**src/rtl/ped_walk_controller_pkg.sv**
```systemverilog
// Shared light/walk encodings for the pedestrian walk controller slice.
package ped_pkg;

   typedef enum logic [1:0] {
      LIGHT_RED     = 2'b00,
      LIGHT_YELLOW  = 2'b01,
      LIGHT_GREEN   = 2'b10,
      LIGHT_ILLEGAL = 2'b11
   } light_e;

   typedef enum logic [1:0] {
      WALK_DONT_WALK = 2'b00,
      WALK_WALK      = 2'b01,
      WALK_FLASH     = 2'b10
   } walk_e;

   function automatic logic light_illegal(input logic [1:0] l);
      return l == LIGHT_ILLEGAL;
   endfunction

endpackage

```
**src/rtl/ped_walk_controller_channel.sv**
```systemverilog
// One pedestrian crossing: walk FSM, walk/clear timer, request latch, previous-light register.
// PED_AUTO_RECALL_EN: serve WALK on every green rise, request or not.
module ped_channel
   import ped_pkg::*;
#(
   parameter int unsigned WALK_CYCLES  = 8,
   parameter int unsigned CLEAR_CYCLES = 6,
   parameter int unsigned CNT_W        = 8
) (
   input  logic             clk,
   input  logic             reset,
   input  logic [1:0]       light,
   input  logic             btn,
   input  logic             hold,
   output logic [1:0]       walk,
   output logic [CNT_W-1:0] countdown,
   output logic             req_pending
);

   localparam logic [CNT_W-1:0] WALK_INIT  = CNT_W'(WALK_CYCLES - 1);
   localparam logic [CNT_W-1:0] CLEAR_INIT = CNT_W'(CLEAR_CYCLES - 1);

   walk_e            state;
   light_e           cur;
   light_e           prev_light;
   logic [CNT_W-1:0] timer;
   logic             green_rise;
   logic             serve;

   always_comb begin
      cur        = light_e'(light);
      green_rise = (cur == LIGHT_GREEN) && (prev_light != LIGHT_GREEN);
`ifdef PED_AUTO_RECALL_EN
      serve      = green_rise;
`else
      serve      = green_rise && (req_pending || btn);
`endif
   end

   always_ff @(posedge clk) begin
      if (reset) begin
         state       <= WALK_DONT_WALK;
         timer       <= '0;
         countdown   <= '0;
         req_pending <= 1'b0;
         prev_light  <= LIGHT_RED;
      end else begin
         prev_light <= cur;
         if (hold) begin
            state       <= WALK_DONT_WALK;
            timer       <= '0;
            countdown   <= '0;
            req_pending <= req_pending | btn;
         end else begin
            case (state)
               WALK_DONT_WALK: begin
                  countdown <= '0;
                  if (serve) begin
                     state       <= WALK_WALK;
                     timer       <= WALK_INIT;
                     req_pending <= 1'b0;
                  end else begin
                     req_pending <= req_pending | btn;
                  end
               end
               WALK_WALK: begin
                  if (cur == LIGHT_RED) begin
                     state     <= WALK_DONT_WALK;
                     timer     <= '0;
                     countdown <= '0;
                  end else if (timer == '0 || cur != LIGHT_GREEN) begin
                     state     <= WALK_FLASH;
                     timer     <= CLEAR_INIT;
                     countdown <= CLEAR_INIT;
                  end else begin
                     timer <= timer - 1'b1;
                  end
               end
               WALK_FLASH: begin
                  req_pending <= req_pending | btn;
                  // countdown shadows the timer so it shows the remaining FLASH clocks
                  if (cur == LIGHT_RED || timer == '0) begin
                     state     <= WALK_DONT_WALK;
                     timer     <= '0;
                     countdown <= '0;
                  end else begin
                     timer     <= timer - 1'b1;
                     countdown <= timer - 1'b1;
                  end
               end
               default: begin
                  state     <= WALK_DONT_WALK;
                  timer     <= '0;
                  countdown <= '0;
               end
            endcase
         end
      end
   end

   assign walk = state;

endmodule

```
**src/rtl/ped_walk_controller.sv**
```systemverilog
// Pedestrian WALK/FLASH/DONT_WALK heads for NS and EW, slaved to the vehicle lights.
// PED_AUTO_RECALL_EN (optional macro): every green rise serves WALK without a button request.
module ped_walk_controller
   import ped_pkg::*;
#(
   parameter int unsigned WALK_CYCLES  = 8,
   parameter int unsigned CLEAR_CYCLES = 6,
   parameter int unsigned CNT_W        = 8
) (
   input  logic             clk,
   input  logic             reset,
   input  logic [1:0]       ns_light,
   input  logic [1:0]       ew_light,
   input  logic             ped_btn_ns,
   input  logic             ped_btn_ew,
   output logic [1:0]       ns_walk,
   output logic [1:0]       ew_walk,
   output logic [CNT_W-1:0] ns_countdown,
   output logic [CNT_W-1:0] ew_countdown,
   output logic             ns_req_pending,
   output logic             ew_req_pending,
   output logic             fault
);

   logic bad_inputs;
   logic force_dont_walk;

   always_comb begin
      bad_inputs = light_illegal(ns_light) || light_illegal(ew_light) ||
                   (ns_light != LIGHT_RED && ew_light != LIGHT_RED);
      // Forcing on the cycle the fault is detected keeps the channel registers
      // at DONT_WALK on exactly the clocks where the registered fault reads 1.
      force_dont_walk = fault | bad_inputs;
   end

   always_ff @(posedge clk) begin
      if (reset) fault <= 1'b0;
      else       fault <= fault | bad_inputs;
   end

   ped_channel #(
      .WALK_CYCLES (WALK_CYCLES),
      .CLEAR_CYCLES(CLEAR_CYCLES),
      .CNT_W       (CNT_W)
   ) u_ns (
      .clk        (clk),
      .reset      (reset),
      .light      (ns_light),
      .btn        (ped_btn_ns),
      .hold       (force_dont_walk),
      .walk       (ns_walk),
      .countdown  (ns_countdown),
      .req_pending(ns_req_pending)
   );

   ped_channel #(
      .WALK_CYCLES (WALK_CYCLES),
      .CLEAR_CYCLES(CLEAR_CYCLES),
      .CNT_W       (CNT_W)
   ) u_ew (
      .clk        (clk),
      .reset      (reset),
      .light      (ew_light),
      .btn        (ped_btn_ew),
      .hold       (force_dont_walk),
      .walk       (ew_walk),
      .countdown  (ew_countdown),
      .req_pending(ew_req_pending)
   );

endmodule
```
**config.mk**
```make
export PLATFORM = ihp-sg13g2
export DESIGN_NAME = ped_walk_controller
export DESIGN_NICKNAME = d
export VERILOG_FILES = /design/src/rtl/ped_walk_controller_pkg.sv /design/src/rtl/ped_walk_controller_channel.sv /design/src/rtl/ped_walk_controller.sv
export SDC_FILE = /design/constraint.sdc
export NUM_CORES = 1
export LEC_CHECK = 0
export BUFFER_PORTS_ARGS = -buffer_cell sg13g2_buf_4
export CAP_MARGIN = 40
export CORE_MARGIN = 24
export CORE_UTILIZATION = 51
export CTS_CLUSTER_SIZE = 7
export DETAILED_ROUTE_END_ITERATION = 8
export GPL_ROUTABILITY_DRIVEN = 0
export PLACE_DENSITY = 0.73
export RECOVER_POWER = 50
export SLEW_MARGIN = 25
export SYNTH_ARGS = -nofsm -noshare
export SYNTH_HDL_FRONTEND = slang
export SYNTH_HIERARCHICAL = 1
export SYNTH_SLANG_ARGS = --single-unit
```
**constraint.sdc**
```tcl
create_clock -name clk -period 1.8 [get_ports clk]
set_clock_uncertainty 0.1 [all_clocks]
set_input_delay 0.54 -clock clk [delete_from_list [all_inputs] [get_ports clk]]
set_output_delay 0.54 -clock clk [all_outputs]
set_load 0.01 [all_outputs]
```
==> results_dict.tcl, run 1 <==
set metrics [dict create \
    max_cap_violations 0 \
    hold_end "u_ew/countdown[7]" \
    wl_um 7760 \
    worstSetupStartpoint "ew_light[1]" \
    rrSetupSlack_ps 440 \
    ios 31 \
    worstPathArrival_ps 1550 \
    path_class "input pin to flip-flop" \
    core_area_mm2 0.00793 \
    drc_errors 0 \
    vdd_drop_max_mv 7.90 \
    insertedDiodeCount 0 \
    yosysTopAreaCell "dfrbpq_1" \
    finalCritPeriodShare_pct 86.1 \
    cts-root-buf "buf_4" \
    p_per_area_mw_per_mm2 357 \
    reg2reg_to "u_ns/timer[0]" \
    grt_max_degree 9 \
    synthTopCellsByArea "dfrbpq_1 (49%), nor2_1 (6.8%), a21oi_1 (5.1%)" \
    finalPower_mw 1.83 \
    cts_sinks 43 \
    yosys.area.top_type_share_pct 49.5 \
    insertion_delay_ps 230 \
    overflow 0 \
    rr_startpoint "u_ns/timer[0]" \
    grt_use_total_pct 5.62 \
    cts_resized 0 \
    ys_warn_count 5 \
    drtIter0Drc 169 \
    ys_seq_elements 43 \
    vias_per_cell 5.70 \
    syn-instance-count 274 \
    max_slew_margin_pct 88.5 \
    yosysSeqAreaShare_pct 49.5 \
    dieArea_mm2 0.0194 \
    cts_buffer_depth 2 \
    hpwl_um 6120 \
    cts.reportedPaths.clkPinSlew_ps 50 \
    grt_pass1_wl_um 12500 \
    wl_metal4_um 141 \
    synth_common_cells "dfrbpq_1 (43), nor2_1 (40), a21oi_1 (24)" \
    min_path_type "flip-flop to flip-flop" \
    first_global_vias 2212 \
    num_rows 23 \
    multiInputGateArea_mm2 0.00194 \
    cts_tree "built" \
    ctsHoldBuffers 0 \
    drt_pass1_iterations 5 \
    avgSynthCellArea_um2 15.5 \
    whs_path_depth 2 \
    die_h_um 139 \
    post_cts.repair.setup_buffers 0 \
    worstSetupEndpointType "flip-flop" \
    dr_wl_metal3_um 3920 \
    min_from "u_ew/countdown[7]" \
    synth_ff_type "dfrbpq_1" \
    fin_crit_ps 1550 \
    yosysUniqueCellTypes 26 \
    drv_slew 0 \
    leakage_nw 188 \
    num_tap_cells 0 \
    drv_fanout 0 \
    drive_gt1_share_pct 5.36 \
    htree_levels 3 \
    cp.required_ps 1800 \
    tns_ps 0 \
    start_util_pct 53.7 \
    die_x_um 139 \
    synth_area_mm2 0.00426 \
    cp_max_fo 8 \
    wire_per_inst_um 20.8 \
    fmax_mhz 645 \
    rsz0062_at_grt "false" \
    cts_made_buffers 9 \
    vias 2127 \
    area_growth_pct 20.2 \
    worstSetupStartpointType "input pin" \
    antenna_found_initial 0 \
    finalHoldViolCount 0 \
    outcome "finished, final reports clean" \
    fillers 437 \
    drtAntennaViolNets 0 \
    yosysMostFrequentCell "dfrbpq_1" \
    setup-violations-final 0 \
    reg2reg_depth 6 \
    portBuffers 30 \
    layout.nets 378 \
    seq_area_mm2 0.00211 \
    metal2Wirelength_um 3700 \
    worstMarginPinSlew_ps 289 \
]
==> registers in the layout, indices dropped and copies added, names as in the netlist <==
signal and count:
fault 1, u_ew/countdown 8, u_ew/prev_light 2, u_ew/req_pending 1, u_ew/timer 8, u_ew/walk 2, u_ns/countdown 8, u_ns/prev_light 2
u_ns/req_pending 1, u_ns/timer 8, u_ns/walk 2
==> cells in the final DEF, fill, tap and decap left out, types with 4 or more instances in the layout <==
cell | Yosys | layout
a21o_1 | 8 | 8
and2_1 | 5 | 5
buf_1 | 6 | 37
buf_4 | 0 | 13
tiehi | 3 | 43
inv_1 | 20 | 25
a22oi_1 | 4 | 4
nor4_1 | 4 | 6
nand2b_1 | 12 | 12
nor2_1 | 40 | 40
a221oi_1 | 12 | 12
nand2_1 | 14 | 14
a21oi_1 | 24 | 24
or2_1 | 8 | 8
o21ai_1 | 20 | 20
nor4_2 | 6 | 4
dlygate4sd2_1 | 0 | 11
dfrbpq_1 | 43 | 43
and3_1 | 4 | 4
nor3_1 | 11 | 11
nand3_1 | 6 | 6
nor2b_1 | 12 | 12
==> how the worst max path moves through the flow <==
| stage | endpoint | slack (ps) |
|---|---|---|
| after floorplan | u_ew/timer[2] | 240 |
| after global placement | u_ew/countdown[7] | 140 |
| after detailed placement | u_ew/walk[1] | 110 |
| after CTS | u_ew/walk[1] | 350 |
| after global routing | u_ew/countdown[5] | 160 |
| final | u_ew/walk[1] | 250 |
==> per-layer routing <==
metal	vias up	share of wire, %	track usage (%)
Metal5	-	0	0
Metal4	0	1.8	0
Metal3	30	51	10.2
Metal2	958	48	12.5
Metal1	1139	-	-
==> critical path, cell delays in order <==
cell	delay, ps
buf_1	110
nor4_1	230
nor3_1	90
buf_2	130
or2_1	130
buf_1	140
buf_1	120
nor2_1	70
==> area by class of cell <==
| class | instances | share of cell area (%) |
|---|---|---|
| tie cells | 43 | 6.10 |
| repair buffers | 53 | 9.68 |
| inverters | 20 | 2.13 |
| multi-input cells | 200 | 37.9 |
| clock inverters | 5 | 0.532 |
| clock buffers | 9 | 2.55 |
| flip-flops and latches | 43 | 41.2 |
==> metrics by stage <==
step	hold slack (ps)	worst slack (ps)	utilization (%)	std cells	cell area, um^2
floorplan	188	239	-	314	4550
global placement	190	137	64.2	359	5090
detailed placement	186	110	64.2	359	5090
CTS	199	347	66.2	373	5250
global route	219	160	64.6	373	5120
finish	192	250	64.6	373	5120
==> report_power, final <==
group / switching (mW) / internal [mW]
clock: 0.219 / 0.192
combinational: 0.0695 / 0.0393
sequential: 0.00669 / 1.30
total: 0.295 / 1.53
==> logic make-up after synthesis <==
logic type             synth area share [%]
AND/OR/NAND/NOR                        28.5
AO/OA/AOI/OAI                          16.9
flip-flops                             49.5
buffers and inverters                  4.01
other                                 0.511
XOR/XNOR                              0.682
Power figures use the tool's default switching activity.
==> run 2, diff against run 1 <==
Settings changed: CELL_PAD_IN_SITES_DETAIL_PLACEMENT from default to 0, CELL_PAD_IN_SITES_GLOBAL_PLACEMENT from default to 1, CORE_UTILIZATION 51 to 46, PLACE_DENSITY 0.73 to default, PLACE_DENSITY_LB_ADDON from default to 0.1, SYNTH_HIERARCHICAL 1 to default.
==> run 2 against run 1 <==
Effect of this change:
- combinational power about the same
- final cell count down 2.9%
- largest cell class unchanged
- wire length up 0.14%
- clock power about the same
- sequential power about the same
- synthesized cell count down 0.73%
- register-to-register slack better by 40 ps
- clock-buffer cell count unchanged
- critical path type unchanged
- hold slack better by 1.1 ps
- total power about the same
- critical path depth down 1
- first-iteration DRC count down 46%
==> results_dict.tcl, run 2 <==
set metrics [dict create \
    drv_slew 0 \
    grt_pass1_wl_um 12600 \
    start_util_pct 49.0 \
    synth_ff_type "dfrbpq_1" \
    num_rows 24 \
    rsz0062_at_grt "false" \
    multiInputGateArea_mm2 0.00199 \
    vdd_drop_max_mv 4.18 \
    syn-instance-count 272 \
    dp_slack_ps 135 \
    post_cts.repair.setup_buffers 0 \
    num_tap_cells 0 \
    synth_area_mm2 0.00427 \
    fillers 504 \
    synth_common_cells "dfrbpq_1 (43), nor2_1 (39), a21oi_1 (26)" \
    worst_hold_slack_ps 193 \
    final_util_pct 58.2 \
    insertedDiodeCount 0 \
    max_slew_margin_pct 86.9 \
    ctsHoldBuffers 0 \
    layout.nets 367 \
    yosys.area.top_type_share_pct 49.3 \
    cts_sinks 43 \
    first_global_vias 2118 \
    drc_errors 0 \
    drtIter0Drc 91 \
    fin_crit_ps 1470 \
    seq_area_mm2 0.00211 \
    vias_per_cell 5.66 \
    core_area_mm2 0.00871 \
    yosysSeqAreaShare_pct 49.3 \
    die_x_um 144 \
    min_path_type "flip-flop to flip-flop" \
    worstMarginPinSlew_ps 329 \
    yosysTopAreaCell "dfrbpq_1" \
    avgSynthCellArea_um2 15.7 \
    area_growth_pct 18.7 \
    final_cell_area_mm2 0.00507 \
    yosysMostFrequentCell "dfrbpq_1" \
    overflow 0 \
    cts_resized 0 \
    cts_tree "built" \
    cts.reportedPaths.clkPinSlew_ps 50 \
    leakage_nw 240 \
    insertion_delay_ps 220 \
    drtAntennaViolNets 0 \
    die_h_um 144 \
    htree_levels 3 \
    yosysUniqueCellTypes 35 \
    fmax_mhz 681 \
    p_per_area_mw_per_mm2 361 \
    finalHoldViolCount 0 \
    worstPathArrival_ps 1470 \
    dieArea_mm2 0.0208 \
    setup-violations-final 0 \
    cp_max_fo 8 \
    hpwl_um 6220 \
    worstSetupEndpointType "flip-flop" \
    cts-root-buf "buf_4" \
    cp.required_ps 1800 \
    cts_made_buffers 9 \
    worstSetupStartpointType "input pin" \
    drv_fanout 0 \
    max_cap_violations 0 \
    tns_ps 0 \
    outcome "finished, final reports clean" \
    ys_seq_elements 43 \
    drt_pass1_iterations 4 \
    ios 31 \
    antenna_found_initial 0 \
    finalCritPeriodShare_pct 81.6 \
    final_cell_mix "dfrbpq_1 (43), tiehi (43), nor2_1 (40)" \
    grt_use_total_pct 5.19 \
    vias 2048 \
    drive_gt1_share_pct 8.01 \
    portBuffers 30 \
    synthTopCellsByArea "dfrbpq_1 (49%), nor2_1 (6.6%), a21oi_1 (5.5%)" \
    cts_buffer_depth 2 \
    grt_max_degree 9 \
    path_class "input pin to flip-flop" \
    wire_per_inst_um 21.5 \
    setup_slack_ps 332 \
    ys_warn_count 1 \
    placed_area_mm2 0.00501 \
    wl_um 7770 \
]
-- run 2: cell count changes after synthesis, sizes merged, moves of 4 or more --
| cell | change |
|---|---|
| inv | -7 |
| nand3 | -4 |
| nor4 | -5 |
| nor3 | +5 |
| nor2b | +4 |
| nor2 | +4 |
| a22oi | +6 |
| a221oi | -6 |
| nand2 | +5 |
| a21o | -5 |
-- run 2: power breakdown --
part | internal [mW] | switching, mW
combinational | 0.0421 | 0.0660
sequential | 1.30 | 0.00619
clock | 0.192 | 0.221
-- run 2: worst paths after layout --
path	from	end	slack, ps	depth (start not counted)
max	ns_light[1]	u_ns.countdown[7]	330	7
min	u_ew.countdown[1]	u_ew.countdown[1]	190	2
max reg2reg	u_ns.timer[0]	u_ns.countdown[1]	480	5
min reg2reg	u_ew.countdown[1]	u_ew.countdown[1]	190	2
-- run 2: final cells by class --
class	count	share of cell area [%]
tie	43	6.16
inverter	13	1.40
multi-input combinational	207	39.3
clock buffer	9	2.58
clock inverter	5	0.537
timing repair buffer	42	8.48
sequential	43	41.6
-- run 2: critical path, cell delays in order --
cell and delay [ps]:
buf_4 70, nor2_1 120, a221oi_1 120, or3_1 270, buf_1 130, buf_2 130
a21oi_1 80
-- run 2: per-layer routing --
| metal | track usage, % | wire length, um | vias to the layer above |
|---|---|---|---|
| Metal1 | - | - | 1108 |
| Metal5 | 0 | 0 | - |
| Metal3 | 9.37 | 3960 | 15 |
| Metal2 | 11.6 | 3690 | 925 |
| Metal4 | 0 | 117 | 0 |
-- run 2: kinds of logic (layout without fill, tap and decap cells) --
logic type	count (synthesis)	after routing	synth area share, %
flops	43	43	49.3
compound gates	62	62	14.6
xor+xnor	8	8	2.72
other cells	1	43	0.170
buf+inv	21	69	3.78
simple gates	137	137	29.4
-- run 2: through the flow --
step	cells	total power [mW]
4_1_cts	362	1.85
2_1_floorplan	314	1.40
3_3_place_gp	348	1.44
6_report	362	1.83
5_1_grt	362	1.89
3_5_place_dp	348	1.44
==> run 3, diff against run 2 <==
Clock period 1.8 ns to 1.49 ns, I/O delays scaled along.
==> run 3 against run 2 <==
Effect of this change:
- non-clock buffer count increased by 12
- first-iteration DRC count rose by 26%
- global-route usage grew 0.14 points
- hold slack better by 4.6 ps
- setup slack worse by 180 ps
- total power is 21% higher
- largest cell class unchanged
- largest power group unchanged
==> results_dict.tcl, run 3 (synthesis results as in run 2) <==
set metrics [dict create \
    clockPowerShare_pct 22.3 \
    worstSetupStartpointType "input pin" \
    grt_use_total_pct 5.33 \
    insertion_delay_ps 230 \
    crit_end "u_ns.timer[5]" \
    rrSetupSlack_ps 200 \
    path_class "input pin to flip-flop" \
    final_cell_area_mm2 0.00519 \
    rsz0062_at_grt "false" \
    cts_buffer_depth 2 \
    fin_crit_ps 1340 \
    die_h_um 144 \
    drv_fanout 0 \
    layout.nets 379 \
    area_growth_pct 21.6 \
    vias 2044 \
    path_cells "buf_1 > nor2_1 > a221oi_1 > or3_1 > buf_1 > a221oi_1" \
    antenna_found_initial 0 \
    p_sw_uw 347 \
    rr_startpoint "u_ew.timer[0]" \
    crit_family "buffers and inverters" \
    setup_slack_ps 149 \
    crit_slowest_cell "or3_1" \
    worstPathArrival_ps 1330 \
    drc_errors 0 \
    cts-root-buf "buf_4" \
    cts.reportedPaths.clkPinSlew_ps 50 \
    htree_levels 3 \
    insertedDiodeCount 0 \
    worstSetupEndpointType "flip-flop" \
    num_tap_cells 0 \
    finalPower_mw 2.21 \
    final_cell_mix "dfrbpq_1 (43), tiehi (43), nor2_1 (40)" \
    core_area_mm2 0.00871 \
    post_cts.repair.setup_buffers 0 \
    min_path_type "flip-flop to flip-flop" \
    hpwl_um 6330 \
    ctsHoldBuffers 0 \
    grt_pass1_wl_um 13000 \
    cts_made_buffers 9 \
    setup-violations-final 0 \
    die_x_um 144 \
    cts_tree "built" \
    num_rows 24 \
    worstSetupStartpoint "ns_light[1]" \
    dp_slack_ps -9.62 \
    grt_max_degree 9 \
    ios 31 \
    drtAntennaViolNets 0 \
    vias_per_cell 5.47 \
    reg2reg_to "u_ew.countdown[4]" \
    max_cap_violations 0 \
    path_depth 6 \
    drt_pass1_iterations 4 \
    vdd_drop_max_mv 3.76 \
    finalHoldViolCount 0 \
    reg2reg_depth 5 \
    dieArea_mm2 0.0208 \
    portBuffers 30 \
    p_sw_share_pct 15.7 \
    wire_per_inst_um 21.3 \
    leakage_nw 238 \
    max_slew_margin_pct 89.3 \
    start_util_pct 49.0 \
    outcome "finished, final reports clean" \
    seq_power_share_pct 71.7 \
    overflow 0 \
    cp.required_ps 1480 \
    worstMarginPinSlew_ps 268 \
    cp_max_fo 8 \
    drive_gt1_share_pct 9.36 \
    cts_resized 0 \
    wl_um 7970 \
    critical_path_buf_inv_count 2 \
    first_global_vias 2189 \
    max_stage_delay_ps 220 \
    pwr-share-comb_pct 6.1 \
    final_util_pct 59.6 \
    drv_slew 0 \
    drtIter0Drc 115 \
    fmax_mhz 746 \
    tns_ps 0 \
    cts_sinks 43 \
    internal_power_mw 1.86 \
    p_per_area_mw_per_mm2 425 \
    finalCritPeriodShare_pct 90.0 \
    placed_area_mm2 0.00513 \
]
==> run 3: cell type report <==
cell class                      instances  area [um^2]
Fill cell                             489         3510
Clock inverter                          5         27.2
Inverter                               13         70.8
Multi-Input combinational cell        207         1990
Sequential cell                        43         2110
Timing Repair Buffer                   54          555
Clock buffer                            9          131
Tie cell                               43          312
==> run 3: how the worst min path moves through the flow <==
stage / start / to / slack, ps / depth (start not counted)
after CTS: u_ew.timer[7] / u_ew.timer[7] / 200 / 2
final: u_ew.timer[7] / u_ew.timer[7] / 200 / 2
after global routing: u_ew.timer[7] / u_ew.timer[7] / 220 / 2
after detailed placement: u_ew.timer[7] / u_ew.timer[7] / 180 / 2
after global placement: u_ew.timer[7] / u_ew.timer[7] / 180 / 2
after floorplan: u_ew.timer[7] / u_ew.timer[7] / 170 / 2
==> run 3: worst reg2reg max path: cells and delay by family (launching register included) <==
| family | cells | stage delay [ps] |
|---|---|---|
| and+or+nand+nor | 5 | 810 |
| DFF | 1 | 250 |
==> run 3: metal layers <==
layer	global-route usage [%]	routed length (um)
Metal5	0	0
Metal4	0	111
Metal2	11.6	3810
Metal3	9.85	4050
==> run 3: power groups by stage <==
| stage | Clock (mW) | Combinational (mW) | Sequential, mW |
|---|---|---|---|
| finish | 0.491 | 0.134 | 1.58 |
| floorplan | 0 | 0.0900 | 1.60 |
| CTS | 0.518 | 0.138 | 1.58 |
| detailed placement | 0 | 0.137 | 1.60 |
| global route | 0.567 | 0.152 | 1.58 |
| global placement | 0 | 0.137 | 1.60 |
==> run 3: through the flow <==
stage	hold WS (ps)	std cells
6_report	197	374
2_1_floorplan	166	314
3_3_place_gp	180	360
3_5_place_dp	184	360
4_1_cts	199	374
5_1_grt	218	374
